$ cat src/rtl/btn_evt_pkg.sv
// Shared button-event types and defaults, also used by the CPU I/O register block.
// Event ids are stored at full width so one struct serves every legal NUM_BTN.
package btn_evt_pkg;

  localparam int NUM_BTN_DEFAULT    = 4;
  localparam int FIFO_DEPTH_DEFAULT = 4;
  localparam int EVT_ID_W           = 3;

  typedef struct packed {
    logic [EVT_ID_W-1:0] id;
    logic                is_repeat;
  } btn_evt_t;

  function automatic int id_w(input int n);
    return (n > 1) ? $clog2(n) : 1;
  endfunction

endpackage

$ cat src/rtl/btn_event_arb_if.sv
// Event stream handshake: producer holds id/repeat stable while valid is high
// and the consumer has not asserted ready.
interface btn_event_arb_if
  import btn_evt_pkg::*;
#(
  parameter int NUM_BTN = NUM_BTN_DEFAULT
);

  localparam int ID_W = id_w(NUM_BTN);

  logic            evt_valid;
  logic            evt_ready;
  logic [ID_W-1:0] evt_id;
  logic            evt_repeat;

  modport master (
    output evt_valid,
    output evt_id,
    output evt_repeat,
    input  evt_ready
  );

  modport slave (
    input  evt_valid,
    input  evt_id,
    input  evt_repeat,
    output evt_ready
  );

endinterface

$ cat src/rtl/btn_evt_fifo.sv
// Synchronous event queue; push at full is accepted only alongside a pop.
// Head data is combinational from the read pointer and reads zero while empty.
module btn_evt_fifo
  import btn_evt_pkg::*;
#(
  parameter int DEPTH = FIFO_DEPTH_DEFAULT
) (
  input  logic     clk,
  input  logic     rst_n,
  input  logic     push,
  input  btn_evt_t push_dat,
  input  logic     pop,
  output btn_evt_t pop_dat,
  output logic     full,
  output logic     empty
);

  localparam int AW = $clog2(DEPTH);

  logic [AW:0] wr_ptr;
  logic [AW:0] rd_ptr;
  logic        do_push;
  logic        do_pop;
  btn_evt_t    mem [DEPTH];

  assign empty   = (wr_ptr == rd_ptr);
  assign full    = (wr_ptr[AW] != rd_ptr[AW]) && (wr_ptr[AW-1:0] == rd_ptr[AW-1:0]);
  assign do_pop  = pop && !empty;
  assign do_push = push && (!full || do_pop);
  assign pop_dat = empty ? '0 : mem[rd_ptr[AW-1:0]];

  always_ff @(posedge clk or negedge rst_n) begin
    if (!rst_n) begin
      wr_ptr <= '0;
      rd_ptr <= '0;
    end else begin
      if (do_push) wr_ptr <= wr_ptr + (AW+1)'(1);
      if (do_pop)  rd_ptr <= rd_ptr + (AW+1)'(1);
    end
  end

  // At full the write slot equals the head slot; the head is read out this cycle.
  always_ff @(posedge clk) begin
    if (do_push) mem[wr_ptr[AW-1:0]] <= push_dat;
  end

endmodule

$ cat src/rtl/btn_event_arb.sv
// Button rising-edge detector + round-robin arbiter into an event queue; event visible two edges after first high sample.
// Full queue holds pending bits; a second edge on a still-pending button is dropped (sticky overflow). Auto-repeat: BTN_AUTOREPEAT_EN.
module btn_event_arb
  import btn_evt_pkg::*;
#(
  parameter int NUM_BTN       = NUM_BTN_DEFAULT,
  parameter int FIFO_DEPTH    = FIFO_DEPTH_DEFAULT,
  parameter int REPEAT_DELAY  = 50_000_000,
  parameter int REPEAT_PERIOD = 10_000_000
) (
  input  logic               clk,
  input  logic               rst_n,
  input  logic [NUM_BTN-1:0] clean_btn,
  btn_event_arb_if.master    evt,
  output logic               overflow,
  input  logic               overflow_clr
);

  localparam int ID_W = id_w(NUM_BTN);

  logic [NUM_BTN-1:0] prev;
  logic [NUM_BTN-1:0] pending;
  logic [NUM_BTN-1:0] pend_rpt;
  logic [NUM_BTN-1:0] rise;
  logic [NUM_BTN-1:0] rpt_set;
  logic [NUM_BTN-1:0] set_vec;
  logic [NUM_BTN-1:0] accept_set;
  logic [NUM_BTN-1:0] gnt_vec;
  logic               drop;

  logic [ID_W-1:0]    rr_ptr;
  logic [ID_W-1:0]    gnt_idx;
  logic [ID_W:0]      slot;
  logic               gnt_found;
  logic               can_accept;
  logic               push;
  logic               pop;
  logic               full;
  logic               empty;
  btn_evt_t           push_dat;
  btn_evt_t           head;
  logic               unused_head;

  assign rise    = clean_btn & ~prev;
  assign set_vec = rise | rpt_set;

`ifdef BTN_AUTOREPEAT_EN
  localparam int CNT_MAX = (REPEAT_DELAY > REPEAT_PERIOD) ? REPEAT_DELAY : REPEAT_PERIOD;
  localparam int CNT_W   = $clog2(CNT_MAX + 1);
  localparam logic [CNT_W-1:0] DELAY_LAST  = CNT_W'(REPEAT_DELAY - 1);
  localparam logic [CNT_W-1:0] PERIOD_LAST = CNT_W'(REPEAT_PERIOD - 1);

  logic [NUM_BTN-1:0][CNT_W-1:0] hold_cnt;
  logic [NUM_BTN-1:0]            hold_phase;

  // Counter only advances on held cycles after the press edge, so it reads DELAY-1 on hold cycle DELAY.
  always_comb begin
    rpt_set = '0;
    for (int i = 0; i < NUM_BTN; i++) begin
      rpt_set[i] = clean_btn[i] && prev[i] &&
                   (hold_cnt[i] == (hold_phase[i] ? PERIOD_LAST : DELAY_LAST));
    end
  end

  always_ff @(posedge clk or negedge rst_n) begin
    if (!rst_n) begin
      hold_cnt   <= '0;
      hold_phase <= '0;
    end else begin
      for (int i = 0; i < NUM_BTN; i++) begin
        if (!clean_btn[i]) begin
          hold_cnt[i]   <= '0;
          hold_phase[i] <= 1'b0;
        end else if (rpt_set[i]) begin
          hold_cnt[i]   <= '0;
          hold_phase[i] <= 1'b1;
        end else if (prev[i]) begin
          hold_cnt[i]   <= hold_cnt[i] + CNT_W'(1);
        end
      end
    end
  end
`else
  localparam int unused_repeat_cfg = REPEAT_DELAY + REPEAT_PERIOD;
  assign rpt_set = '0;
`endif

  always_comb begin
    gnt_found = 1'b0;
    gnt_idx   = '0;
    slot      = '0;
    for (int k = 0; k < NUM_BTN; k++) begin
      slot = {1'b0, rr_ptr} + (ID_W+1)'(k);
      if (slot >= (ID_W+1)'(NUM_BTN)) slot = slot - (ID_W+1)'(NUM_BTN);
      if (!gnt_found && pending[slot[ID_W-1:0]]) begin
        gnt_found = 1'b1;
        gnt_idx   = slot[ID_W-1:0];
      end
    end
  end

  assign pop        = evt.evt_valid && evt.evt_ready;
  assign can_accept = !full || pop;
  assign push       = gnt_found && can_accept;

  always_comb begin
    gnt_vec = '0;
    if (push) gnt_vec[gnt_idx] = 1'b1;
  end

  // A set landing on a pending bit that is not leaving this cycle is the dropped event.
  assign accept_set = set_vec & ~(pending & ~gnt_vec);
  assign drop       = |(set_vec & pending & ~gnt_vec);

  always_comb begin
    push_dat              = '0;
    push_dat.id[ID_W-1:0] = gnt_idx;
    push_dat.is_repeat    = pend_rpt[gnt_idx];
  end

  always_ff @(posedge clk or negedge rst_n) begin
    if (!rst_n) begin
      prev     <= '0;
      pending  <= '0;
      pend_rpt <= '0;
      rr_ptr   <= '0;
      overflow <= 1'b0;
    end else begin
      prev     <= clean_btn;
      pending  <= (pending & ~gnt_vec) | set_vec;
      pend_rpt <= (accept_set & rpt_set) | (~accept_set & pend_rpt);
      if (push) begin
        rr_ptr <= (gnt_idx == ID_W'(NUM_BTN - 1)) ? '0 : gnt_idx + ID_W'(1);
      end
      if (drop)              overflow <= 1'b1;
      else if (overflow_clr) overflow <= 1'b0;
    end
  end

  btn_evt_fifo #(
    .DEPTH(FIFO_DEPTH)
  ) u_fifo (
    .clk      (clk),
    .rst_n    (rst_n),
    .push     (push),
    .push_dat (push_dat),
    .pop      (pop),
    .pop_dat  (head),
    .full     (full),
    .empty    (empty)
  );

  assign evt.evt_valid = !empty;
  assign evt.evt_id    = head.id[ID_W-1:0];
`ifdef BTN_AUTOREPEAT_EN
  assign evt.evt_repeat = head.is_repeat;
`else
  assign evt.evt_repeat = 1'b0;
`endif
  assign unused_head = ^head;

endmodule

$ cat src/flat_wrapper.sv
// flat-port wrapper written by rule: the top's interface ports become plain ports
module btn_event_arb_flat import btn_evt_pkg::*;
#(
  parameter int NUM_BTN       = NUM_BTN_DEFAULT,
  parameter int FIFO_DEPTH    = FIFO_DEPTH_DEFAULT,
  parameter int REPEAT_DELAY  = 50_000_000,
  parameter int REPEAT_PERIOD = 10_000_000
)
  (clk, rst_n, clean_btn, overflow, overflow_clr, evt_evt_valid, evt_evt_id, evt_evt_repeat, evt_evt_ready);
  btn_event_arb_if #(.NUM_BTN(NUM_BTN)) evt_i ();
  input  logic clk;
  input  logic rst_n;
  input  logic [NUM_BTN-1:0] clean_btn;
  output logic overflow;
  input  logic overflow_clr;
  output wire logic [$bits(evt_i.evt_valid)-1:0] evt_evt_valid;
  output wire logic [$bits(evt_i.evt_id)-1:0] evt_evt_id;
  output wire logic [$bits(evt_i.evt_repeat)-1:0] evt_evt_repeat;
  input wire logic [$bits(evt_i.evt_ready)-1:0] evt_evt_ready;
  assign evt_evt_valid = evt_i.evt_valid;
  assign evt_evt_id = evt_i.evt_id;
  assign evt_evt_repeat = evt_i.evt_repeat;
  assign evt_i.evt_ready = evt_evt_ready;
  btn_event_arb #(.NUM_BTN(NUM_BTN), .FIFO_DEPTH(FIFO_DEPTH), .REPEAT_DELAY(REPEAT_DELAY), .REPEAT_PERIOD(REPEAT_PERIOD)) u_core (.clk(clk), .rst_n(rst_n), .clean_btn(clean_btn), .evt(evt_i), .overflow(overflow), .overflow_clr(overflow_clr));
endmodule
$ cat config.mk
export PLATFORM = ihp-sg13g2
export DESIGN_NAME = btn_event_arb_flat
export DESIGN_NICKNAME = d
export VERILOG_FILES = /design/src/rtl/btn_evt_pkg.sv /design/src/rtl/btn_event_arb_if.sv /design/src/rtl/btn_evt_fifo.sv /design/src/rtl/btn_event_arb.sv /design/src/flat_wrapper.sv
export SDC_FILE = /design/constraint.sdc
export NUM_CORES = 1
export LEC_CHECK = 0
export BUFFER_PORTS_ARGS = -buffer_cell sg13g2_buf_2
export CORE_ASPECT_RATIO = 0.75
export CORE_MARGIN = 18
export CORE_UTILIZATION = 25
export DETAILED_ROUTE_END_ITERATION = 6
export GPL_ROUTABILITY_DRIVEN = 0
export PLACE_DENSITY = 0.37
export SLEW_MARGIN = 5
export SYNTH_ARGS = -nofsm -noshare
export SYNTH_HDL_FRONTEND = slang
export SYNTH_SLANG_ARGS = --single-unit
$ cat constraint.sdc
create_clock -name clk -period 1.6 [get_ports clk]
set_input_delay 0.08 -clock clk [delete_from_list [all_inputs] [get_ports clk]]
set_output_delay 0.08 -clock clk [all_outputs]
set_load 0.005 [all_outputs]
# Word level (Yosys, flattened, before mapping)
# Memory sizes are Yosys's and may differ from the RTL's.
# Cells that the tools add are included.
[totals] in_bits=8 register_bits=21 ram_bits=12 out_inout_bits=5 word_cells=92 memories=1
[op_classes] muxes=31 add_sub_neg=10 n_bitwise=11 n_eq_ne=4 reduce_logical=18 magnitude_cmp=10
[mem_list] name="u_core.u_fifo.mem" words=4 width=3 read_ports=1 rd_clocked_by_memory_dff=0 write_ports=1 line_no="btn_evt_fifo.sv:24" rtl="btn_evt_t mem [DEPTH];"
[ops] op="4-bit AND" count=6
[ops] op="2-bit 2-to-1 mux" count=9
[ops] op="4-bit NOT" count=4
[ops] op="2-bit by 3-bit < comparator with 1-bit output (second input constant)" count=5
[ops] op="1-bit 2-to-1 mux" count=14
[ops] op="1-bit binary-select mux with 2-bit select" count=5
[ops] op="3-bit greater-or-equal comparator (second input constant)" count=3
[ops] op="1-bit logical AND" count=9
[ops] op="2-bit by 1-bit subtractor with 2-bit output (second input constant)" count=4
[ops] op="2-bit by 2-bit adder with 3-bit output (second input constant)" count=2
[ops] op="3-bit by 1-bit adder with 3-bit output (second input constant)" count=2
[ops] op="1-bit zero test" count=5
[ops] op="4-bit 2-to-1 mux" count=1
[ops] op="4-bit bitwise OR" count=1
[ops] op="4-bit OR reduction" count=1
[ops] op="2-bit by 1-bit adder with 3-bit output (second input constant)" count=1
[ops] op="3-bit == test" count=1
[ops] op="2-bit by 3-bit greater-or-equal comparator with 1-bit output (second input constant)" count=1
[ops] op="3-bit 2-to-1 mux" count=1
[ops] op="2-bit by 1-bit adder with 2-bit output (second input constant)" count=1
[ops] op="1-bit demux with 2-bit select" count=1
[ops] op="2-bit == test" count=1
[ops] op="2-bit == test (second input constant)" count=1
[ops] op="2-bit by 1-bit greater-or-equal comparator with 1-bit output (second input constant)" count=1
[ops] op="other kinds (3)" count=4

# Logic depth before layout (Yosys ltp)
# Gate-level depths: netlist (run 1).
[depth] depth_word=25 ltp_mapped=7 ltp_nobuf=5

# By module
# Synthesis (run 1) repeated with hierarchy kept, for this count alone.
[unflattened] hier_cells=161 hier_area_um2=3316.7
[modules_own_cells] module="btn_evt_fifo" seq_area_each_um2=1077.8 area_each_um2=1952.3 instances=1 cells_per_inst=77
[modules_own_cells] module="btn_event_arb" seq_area_each_um2=734.8 area_each_um2=1364.4 instances=1 cells_per_inst=84

# Least setup slack after synthesis (run 1)
# Ideal clock, no wire load.
[synth_timing] path_kind="reg2reg" start="register u_core.pending[3]" end="register u_core.overflow" path_slack_ps=513 setup_ps=124 required_ps=1476 period_less_slack_ps=1087 path_buffers=1 path_stages_with_launch=7 t_arrival_ps=963 cell_sequence="dfrbpq_1 inv_1 a221oi_1 and2_1 buf_8 a21oi_1 or4_1"
[synth_between] elab_chain_cells=21 elab_cells_between_ends=35 cone_classes="order compare (2); mux (20); bitwise (3); reduce/logical (10)"
[synth_lines] item="start, declared" line_no="btn_event_arb.sv:22" rtl="logic [NUM_BTN-1:0] pending;"
[synth_lines] item="start signal, assigned" line_no="btn_event_arb.sv:130" rtl="pending <= (pending & ~gnt_vec) | set_vec;"
[synth_lines] item="1-bit binary-select mux with 2-bit select" line_no="btn_event_arb.sv:95" rtl="if (!gnt_found && pending[slot[ID_W-1:0]]) begin"
[synth_lines] item="1-bit 2-to-1 mux (not written as such)" line_no="btn_event_arb.sv:95"
[synth_lines] item="1-bit 2-to-1 mux" line_no="btn_event_arb.sv:95"
[synth_lines] item="1-bit zero test" line_no="btn_event_arb.sv:95"
[synth_lines] item="1-bit logical AND" line_no="btn_event_arb.sv:95"
[synth_lines] item="1-bit 2-to-1 mux" line_no="btn_event_arb.sv:95"
[synth_lines] item="1-bit zero test" line_no="btn_event_arb.sv:95"
[synth_lines] item="1-bit logical AND" line_no="btn_event_arb.sv:95"
[synth_lines] item="(+5 left out)"
[synth_lines] item="1-bit logical AND (not written as such)" line_no="btn_event_arb.sv:108" rtl="if (push) gnt_vec[gnt_idx] = 1'b1;"
[synth_lines] item="1-bit 2-to-1 mux (not written as such)" line_no="btn_event_arb.sv:108"
[synth_lines] item="1-bit demux with 2-bit select" line_no="btn_event_arb.sv:108"
[synth_lines] item="4-bit 2-to-1 mux" line_no="btn_event_arb.sv:108"
[synth_lines] item="4-bit NOT" line_no="btn_event_arb.sv:113" rtl="assign drop = |(set_vec & pending & ~gnt_vec);"
[synth_lines] item="4-bit AND (*)" line_no="btn_event_arb.sv:113"
[synth_lines] item="4-bit OR reduction (*)" line_no="btn_event_arb.sv:113"
[synth_lines] item="1-bit 2-to-1 mux / 2-bit nonzero test (equally long branches)"
[synth_lines] item="end signal, assigned" line_no="btn_event_arb.sv:127" rtl="overflow <= 1'b0;"
[synth_lines] item="end signal, assigned" line_no="btn_event_arb.sv:135" rtl="if (drop) overflow <= 1'b1;"
[synth_lines] item="end signal, assigned" line_no="btn_event_arb.sv:136" rtl="else if (overflow_clr) overflow <= 1'b0;"
[synth_lines] item="end, declared" line_no="btn_event_arb.sv:15" rtl="output logic overflow,"
# Mark *: on every way between the ends. The rest lies on a longest branch, timed or not. The select of a mux whose other input is x is not followed.
# A chain may end at the register's enable or synchronous reset.

# Final worst setup path (run 1)
# Same ends and word-level chain as after synthesis.

==> results.json, run 1 <==
{
  "status": "finished, final reports clean",
  "postRouteAntennaNets": 0,
  "n_tap_cell": 0,
  "layout_commonest_cell": "dfrbpq_1",
  "drv_fanout": 0,
  "layout-drive-gt1-share": 0.144,
  "top_level_ports": 13,
  "synth_area_leaders": "dfrbpq_1, mux2_1, xnor2_1",
  "synth_cells": 117,
  "critPathArrivalTime_ps": 1360,
  "period_share": 0.803,
  "n_antenna_cell": 0,
  "numCtsBuffers": 5,
  "postCtsSetupRepairBufs": 0,
  "syn_avg_cell_area_um2": 19.9,
  "maxSlewViolCount": 0,
  "root_buffer": "buf_4",
  "dieWidth_um": 147,
  "setup_viol": 0,
  "coreArea_um2": 8800,
  "tightest_slew_ps": 345,
  "std_cell_rows": 21,
  "grt_overflow_total": 0,
  "cts_tree": "done",
  "drt-total-wl_mm": 3.66,
  "syn_area_um2": 2330,
  "ys_warn_count": 1,
  "reg2reg_from": "u_core.pending[3]$_DFF_PN0_",
  "path_class": "reg2reg",
  "htreeDepth": 2,
  "synth_top_area_share": 0.526,
  "antenna_found_initial": 0,
  "final_cell_mix": "dfrbpq_1, buf_2, inv_1, nand2_1, mux2_1",
  "crit_fanout": 8,
  "drv_cap": 0,
  "cts_resized": 0,
  "grtUsagemetal3": 0.0595,
  "place_area_um2": 2420,
  "tns_ps": 0,
  "wl_per_cell_um": 25.1,
  "global_route.usage.metal4": 0,
  "grt_pass1_vias": 959,
  "drtPass1Iterations": 4,
  "start_util": 0.264,
  "via_per_inst": 5.95,
  "fillers": 584,
  "dpl.hpwl_mm": 2.79,
  "synth_top_area_cell": "dfrbpq_1",
  "fin_skew_ps": 4.98,
  "relSlewSlack": 0.862,
  "clk_latency_ps": 200,
  "busiest_layer": "Metal2",
  "die_h_um": 120,
  "io_buffers": 11,
  "clk_pin_slew_ps": 50,
  "cp-end-kind": "flop",
  "worstSetupStartpoint": "u_core.pending[3]$_DFF_PN0_",
  "finalCriticalPeriod_ps": 1290,
  "area_growth_pct": 10.7,
  "place_ws_ps": 313,
  "drt-initial-drc-count": 50,
  "drc": 0,
  "grt.total_usage": 0.0313,
  "hold_path.class": "in2async",
  "startpoint_type": "flop",
  "synth_cell_types": 30,
  "dieArea_um2": 17600,
  "grt_pass1_wl_mm": 5.90,
  "crit_required_ps": 1680,
  "grt_start_max_net_pins": 9,
  "yosysSeqAreaShare": 0.526,
  "clk_path_buf_depth": 2,
  "fmax_mhz": 778,
  "num_vias": 868,
  "final_cell_area_um2": 2580,
  "setup_ws_ps": 315,
  "clock-sinks": 25,
  "gr-usage-metal2": 0.0660,
  "finalHoldViolCount": 0,
  "synth-seq-cells": 25,
  "rsz0062_at_grt": "false",
  "nets": 153
}
through the flow:
step	instances	util	hold slack [ps]
5_1_grt	146	0.293	51.4
2_1_floorplan	124	-	112
4_1_cts	146	0.293	58.8
3_5_place_dp	134	0.275	178
6_report	146	0.293	64.8
3_3_place_gp	134	0.275	176
final timing paths:
check                           slack, ps                                  end  depth (start not counted)
worst max-delay path                  310          u_core.overflow$_DFFE_PN0P_                          5
worst min-delay path                   60          u_core.pending[0]$_DFF_PN0_                          1
worst max register to register        310          u_core.overflow$_DFFE_PN0P_                          5
worst min register to register        290  u_core.u_fifo.wr_ptr[2]$_DFFE_PN0P_                          1
max in group asynchronous            1220             u_core.prev[2]$_DFF_PN0_                          2
min in group clk                      100  u_core.u_fifo.rd_ptr[0]$_DFFE_PN0P_                          3
layer usage:
layer | vias up | wire [µm] | share of wire
Metal5 | - | 0 | 0
Metal1 | 470 | - | -
Metal4 | 0 | 13 | 0.0035
Metal3 | 6 | 1950 | 0.53
Metal2 | 392 | 1700 | 0.46
synthesized netlist by cell type:
| cell | instances |
|---|---|
| a221oi_1 | 1 |
| or4_1 | 1 |
| a21oi_1 | 5 |
| inv_1 | 6 |
| a21o_1 | 4 |
| buf_1 | 1 |
| nor4_2 | 2 |
| nand2_1 | 9 |
| buf_8 | 3 |
| nand3_1 | 5 |
| a22oi_1 | 2 |
| nand3b_1 | 1 |
| and2_1 | 5 |
| nor2_1 | 2 |
| nor2_2 | 1 |
| xor2_1 | 2 |
| nand2b_1 | 3 |
| mux4_1 | 2 |
| nor3_2 | 2 |
| nand4_1 | 2 |
| tielo | 1 |
| tiehi | 1 |
| nor4_1 | 1 |
| and3_1 | 1 |
| nor2b_1 | 7 |
| o21ai_1 | 3 |
| xnor2_1 | 7 |
| dfrbpq_1 | 25 |
| mux2_1 | 9 |
| or2_1 | 3 |
kinds of logic (layout without fill, tap and decap cells):
logic type	Yosys count	count (layout)	share of synthesized area
simple gates	45	45	0.193
buf+inv	10	32	0.0475
compound gates	15	15	0.0686
other cells	2	9	0.00624
mux	11	11	0.103
flops	25	25	0.526
xor+xnor	9	9	0.0561
critical path, stage by stage (launching register included):
cell and delay, ps:
dfrbpq_1 240, inv_1 80, a221oi_1 280, and2_1 270, a21oi_1 110, or4_1 210
repair_timing:
action / CTS / global route
hold buffers: 4 / 0
endpoints found under the setup margin: 0 / 0
hold endpoints to repair: 4 / 0
registers in the layout, indices dropped and copies added (netlist names):
register,cells
u_core.overflow,1
u_core.u_fifo.rd_ptr,3
u_core.u_fifo.wr_ptr,3
u_core.prev,4
u_core.pending,4
u_core.u_fifo.mem,8
u_core.rr_ptr,2
final cells by class:
| class | instances | area, µm² | area share |
|---|---|---|---|
| clock buffers | 5 | 72.6 | 0.0282 |
| inverters | 6 | 32.7 | 0.0127 |
| tie cells | 9 | 65.3 | 0.0254 |
| repair buffers | 18 | 187 | 0.0725 |
| flip-flops and latches | 25 | 1220 | 0.475 |
| clock inverters | 3 | 16.3 | 0.00634 |
| multi-input cells | 80 | 978 | 0.380 |
Power of run 1 is left out: the tool's default activity adds up to more than one toggle a clock period on the data nets, which glitch-free logic cannot reach.
==> run 2, diff against run 1 <==
Settings changed: ABC_AREA from default to 1, PLACE_DENSITY 0.37 to 0.39.
Clock period 1.6 ns to 1.17 ns, I/O delays scaled along.
==> run 2 against run 1 <==
The flow now finishes with violations (negative setup slack). Final area is 26% higher. Critical path depth increased by 8. Die area rose by 6.6%. Synthesized cell count increased by 44%. Final cell count rose by 63%. Sequential cell count did not move. Critical path type unchanged.
==> results.json, run 2 <==
{
  "synth-seq-cells": 25,
  "synth_top_area_cell": "dfrbpq_1",
  "htreeDepth": 2,
  "num_vias": 1229,
  "gr-usage-metal2": 0.0759,
  "io_buffers": 11,
  "synth_top_area_share": 0.482,
  "tns_ps": -1210,
  "drc": 0,
  "antenna_found_initial": 0,
  "finalCriticalPeriod_ps": 1330,
  "dieWidth_um": 152,
  "root_buffer": "buf_4",
  "setup_ws_ps": -157,
  "syn_avg_cell_area_um2": 15.0,
  "maxSlewViolCount": 0,
  "status": "complete, but fails checks",
  "rsz0062_at_grt": "true",
  "nets": 245,
  "n_tap_cell": 0,
  "layout.cells.non_filler": 238,
  "grtUsagemetal3": 0.0659,
  "hold_path.class": "in2async",
  "synth_cell_types": 24,
  "drtPass1Iterations": 4,
  "area_growth_pct": 28.0,
  "crit_chain": "buf_2 -> xnor2_1 -> buf_2 -> nand2_2 -> nand2_2 -> nor2_2 -> nand2_2 -> nor2b_2 -> nand3_1 -> nand3_1 -> nand2_2 -> nor2b_2 -> nand2_2",
  "coreArea_um2": 9660,
  "place_ws_ps": -245,
  "via_per_inst": 5.16,
  "period_share": 1.13,
  "numCtsBuffers": 5,
  "global_route.usage.metal4": 0,
  "area.sequential_um2": 1230,
  "dieArea_um2": 18800,
  "cp_slowest_stage_delay_ps": 220,
  "grt_start_max_net_pins": 9,
  "final_cell_mix": "buf_1, dfrbpq_1, nand2_2, nand2_1, buf_2",
  "crit_required_ps": 1250,
  "crit_path_top_delay_cell": "dfrbpq_2",
  "critPathBufInv": 2,
  "post-synth-top-count-cell": "nand2_1",
  "drv_cap": 0,
  "relSlewSlack": 0.905,
  "critPathArrivalTime_ps": 1410,
  "fmax_mhz": 753,
  "grt_pass1_vias": 1299,
  "busiest_layer": "Metal2",
  "synth_area_leaders": "dfrbpq_1, nand2_1, xnor2_1",
  "grt_pass1_wl_mm": 7.54,
  "grt_overflow_total": 0,
  "clk_pin_slew_ps": 50,
  "drt-total-wl_mm": 4.86,
  "clk_latency_ps": 190,
  "largest_register_ffs": 8,
  "std_cell_rows": 22,
  "cts_tree": "done",
  "place_inst": 213,
  "cp-end-kind": "flop",
  "crit_fanout": 4,
  "path_class": "reg2reg",
  "startpoint_type": "flop",
  "drv_fanout": 0,
  "ys_warn_count": 1,
  "finalHoldViolCount": 0,
  "synth-main-ff-cell": "dfrbpq_1",
  "fillers": 656,
  "critPathMostFrequentCell": "nand2_2",
  "yosysSeqAreaShare": 0.482,
  "syn_area_um2": 2540,
  "multiInputGateArea_um2": 1240,
  "layout-drive-gt1-share": 0.303,
  "violations": "negative setup slack",
  "fin_skew_ps": 2.52,
  "path_delay_family": "simple AND/OR/NAND/NOR gates",
  "n_antenna_cell": 0,
  "layout_commonest_cell": "buf_1",
  "wl_per_cell_um": 20.4,
  "synth_cells": 169,
  "start_util": 0.263,
  "synthTopCellsByCount": "nand2_1, dfrbpq_1, inv_1",
  "grt.total_usage": 0.0352,
  "setup_viol": 17,
  "drt-initial-drc-count": 45,
  "dpl.hpwl_mm": 3.72,
  "die_h_um": 123,
  "tightest_slew_ps": 238,
  "clk_path_buf_depth": 2,
  "clock-sinks": 25,
  "postRouteAntennaNets": 0,
  "top_level_ports": 13
}
run 2: through the flow:
stage          area, µm²   util  hold WS (ps)
2_1_floorplan       2600      -          90.7
3_3_place_gp        2880  0.298           156
3_5_place_dp        2880  0.298           158
4_1_cts             3130  0.324          24.1
5_1_grt             3250  0.337          20.1
6_report            3250  0.337          33.8
run 2: worst reg2reg max path, stage by stage (launching register included):
cell and delay, ps:
dfrbpq_2 220, buf_2 90, xnor2_1 100, buf_2 120, nand2_2 60, nand2_2 60
nor2_2 40, nand2_2 40, nor2b_2 150, nand3_1 130, nand3_1 70, nand2_2 60
nor2b_2 50, nand2_2 40
run 2: worst paths after layout:
| kind | from | to | slack [ps] | cells after the start |
|---|---|---|---|---|
| min in group clk | evt_evt_ready | u_core.u_fifo.rd_ptr[1]$_DFFE_PN0P_ | 70 | 3 |
| hold / removal | rst_n | u_core.prev[0]$_DFF_PN0_ | 30 | 1 |
| setup / recovery | u_core.rr_ptr[0]$_DFFE_PN0P_ | u_core.overflow$_DFFE_PN0P_ | -160 | 13 |
| setup reg to reg | u_core.rr_ptr[0]$_DFFE_PN0P_ | u_core.overflow$_DFFE_PN0P_ | -160 | 13 |
| hold reg to reg | u_core.u_fifo.rd_ptr[2]$_DFFE_PN0P_ | u_core.u_fifo.rd_ptr[2]$_DFFE_PN0P_ | 290 | 1 |
| max in group asynchronous | rst_n | u_core.u_fifo.wr_ptr[1]$_DFFE_PN0P_ | 830 | 2 |
run 2: final cells by class:
cell class	count	area share
clock inverters	3	0.00502
flip-flops and latches	25	0.378
inverters	17	0.0329
tie cells	9	0.0201
clock buffers	5	0.0223
multi-input cells	122	0.381
repair buffers	57	0.161
run 2: what timing repair did:
item | CTS | global route
setup buffers | 9 | 7
hold buffers | 4 | 0
pin swaps | 15 | 13
setup endpoints to repair | 14 | 20
resized for setup | 14 | 20
hold endpoints to repair | 4 | 0
run 2: layer usage:
metal / up-vias / wire length (µm)
Metal1: 688 / -
Metal2: 528 / 2410
Metal3: 13 / 2380
Metal4: 0 / 69
Metal5: - / 0
run 2: cells by family (layout without fill, tap and decap cells):
logic type / Yosys count / in the layout / synth area share
AND/OR/NAND/NOR: 89 / 89 / 0.297
AO/OA/AOI/OAI: 22 / 22 / 0.0871
flip-flops: 25 / 25 / 0.482
buffers and inverters: 20 / 82 / 0.0657
XOR/XNOR: 11 / 11 / 0.0628
other: 2 / 9 / 0.00571
Power of run 2 is left out for the same reason.
==> run 3, diff against run 2 <==
Settings changed: CTS_BUF_LIST from default to sg13g2_buf_8, PLACE_DENSITY 0.39 to 0.44.
==> run 3 against run 2 <==
The flow still finishes with violations (negative setup slack). Critical path depth shrank 1. Utilization grew 0.34 points. Sequential share of layout area shrank 0.38 points. Setup slack gained 26 ps. Sequential cell count is the same. Critical endpoint unchanged.
==> results.json, run 3 (same netlist as run 2, synthesis figures left out) <==
{
  "wl_per_cell_um": 18.6,
  "violations": "negative setup slack",
  "period_share": 1.11,
  "r2r_slack_ps": -130,
  "drt-total-wl_mm": 4.52,
  "reg2reg_depth": 12,
  "coreArea_um2": 9660,
  "critPathArrivalTime_ps": 1330,
  "dieWidth_um": 152,
  "n_tap_cell": 0,
  "worstSetupStartpoint": "u_core.rr_ptr[0]$_DFFE_PN0P_",
  "drv_fanout": 0,
  "setup_ws_ps": -131,
  "final_cell_mix": "buf_1, nand2_1, dfrbpq_1, inv_1, buf_2",
  "dieArea_um2": 18800,
  "grt.total_usage": 0.0348,
  "cp_slowest_stage_delay_ps": 200,
  "critPathMostFrequentCell": "nor2_2",
  "fin_util": 0.340,
  "drc": 0,
  "crit_fanout": 5,
  "numCtsBuffers": 5,
  "crit_path_top_delay_cell": "dfrbpq_2",
  "clk_pin_slew_ps": 30,
  "reg2reg_from": "u_core.rr_ptr[0]$_DFFE_PN0P_",
  "maxSlewViolCount": 0,
  "startpoint_type": "flop",
  "layout_commonest_cell": "buf_1",
  "dpl.hpwl_mm": 3.60,
  "nets": 250,
  "busiest_layer": "Metal3",
  "start_util": 0.263,
  "cp-end-kind": "flop",
  "tightest_slew_ps": 234,
  "finalCriticalPeriod_ps": 1300,
  "grt_pass1_vias": 1363,
  "drv_cap": 0,
  "clk_path_buf_depth": 2,
  "grt_start_max_net_pins": 9,
  "relSlewSlack": 0.907,
  "finalHoldViolCount": 0,
  "status": "complete, but fails checks",
  "fmax_mhz": 768,
  "final_cell_area_um2": 3290,
  "path_class": "reg2reg",
  "cts_tree": "done",
  "crit_chain": "buf_2 -> nor2_2 -> nor2_2 -> nor2_2 -> buf_2 -> o21ai_1 -> nand2_2 -> nor2_2 -> nand2_2 -> nand3_1 -> nor2b_2 -> nand2_2",
  "rsz0062_at_grt": "true",
  "place_ws_ps": -175,
  "num_vias": 1232,
  "grt_overflow_total": 0,
  "clk_latency_ps": 140,
  "postRouteAntennaNets": 0,
  "gr-usage-metal2": 0.0674,
  "fin_skew_ps": 2.19,
  "grtUsagemetal3": 0.0708,
  "antenna_found_initial": 0,
  "std_cell_rows": 22,
  "drt-initial-drc-count": 40,
  "n_antenna_cell": 0,
  "htreeDepth": 2,
  "crit_path_end": "u_core.overflow$_DFFE_PN0P_",
  "top_level_ports": 13,
  "io_buffers": 11,
  "grt_pass1_wl_mm": 7.52,
  "place_area_um2": 2980,
  "layout-drive-gt1-share": 0.243,
  "setup_viol": 17,
  "hold_path.class": "in2reg",
  "tns_ps": -1580,
  "clock-sinks": 25,
  "root_buffer": "buf_8",
  "area_growth_pct": 29.3,
  "global_route.usage.metal4": 0,
  "largest_register_ffs": 8,
  "crit_required_ps": 1200,
  "via_per_inst": 5.07,
  "r2r-end": "u_core.overflow$_DFFE_PN0P_",
  "die_h_um": 123,
  "drtPass1Iterations": 4
}
==> run 3: worst min-delay path by stage <==
stage | startpoint | cells after the start | end | slack, ps
floorplan | clean_btn[0] | 0 | u_core.prev[0]$_DFF_PN0_ | 90
global placement | clean_btn[1] | 1 | u_core.prev[1]$_DFF_PN0_ | 160
detailed placement | clean_btn[1] | 1 | u_core.prev[1]$_DFF_PN0_ | 160
CTS | clean_btn[2] | 1 | u_core.prev[2]$_DFF_PN0_ | 0.6
global route | clean_btn[3] | 1 | u_core.prev[3]$_DFF_PN0_ | 1
finish | clean_btn[3] | 1 | u_core.prev[3]$_DFF_PN0_ | 10
==> run 3: through the flow <==
stage | std cells | hold slack [ps]
5_1_grt | 243 | 1.08
2_1_floorplan | 176 | 90.7
3_3_place_gp | 225 | 156
4_1_cts | 238 | 0.566
3_5_place_dp | 225 | 157
6_report | 243 | 13.5
==> run 3: repair_timing <==
action | 4_1_cts | 5_1_grt
gates cloned | 0 | 0
setup endpoints to repair | 15 | 18
hold buffers | 1 | 2
endpoints found under the hold margin | 1 | 2
setup buffers | 6 | 3
gates resized for setup | 11 | 5
pin swaps | 13 | 5
==> run 3: worst max-delay path, delay by kind of cell (launching register included) <==
family	cells	cell delay, ps
buf+inv	2	190
flops	1	200
simple gates	9	650
compound gates	1	120
==> run 3: layer usage <==
metal / routed length [µm] / vias up / part of all wire
Metal5: 0 / - / 0
Metal3: 2490 / 2 / 0.55
Metal1: - / 698 / -
Metal4: 5 / 0 / 0.0011
Metal2: 2030 / 532 / 0.45
==> run 3: area by class of cell <==
cell class                 instances  area [µm²]
inverter                          17         107
timing repair buffer              62         566
clock buffer                       5         118
fill                             656        6370
multi-input combinational        122        1180
sequential                        25        1230
tie                                9        65.3
clock inverter                     3        16.3
Power of run 3 is left out for the same reason.
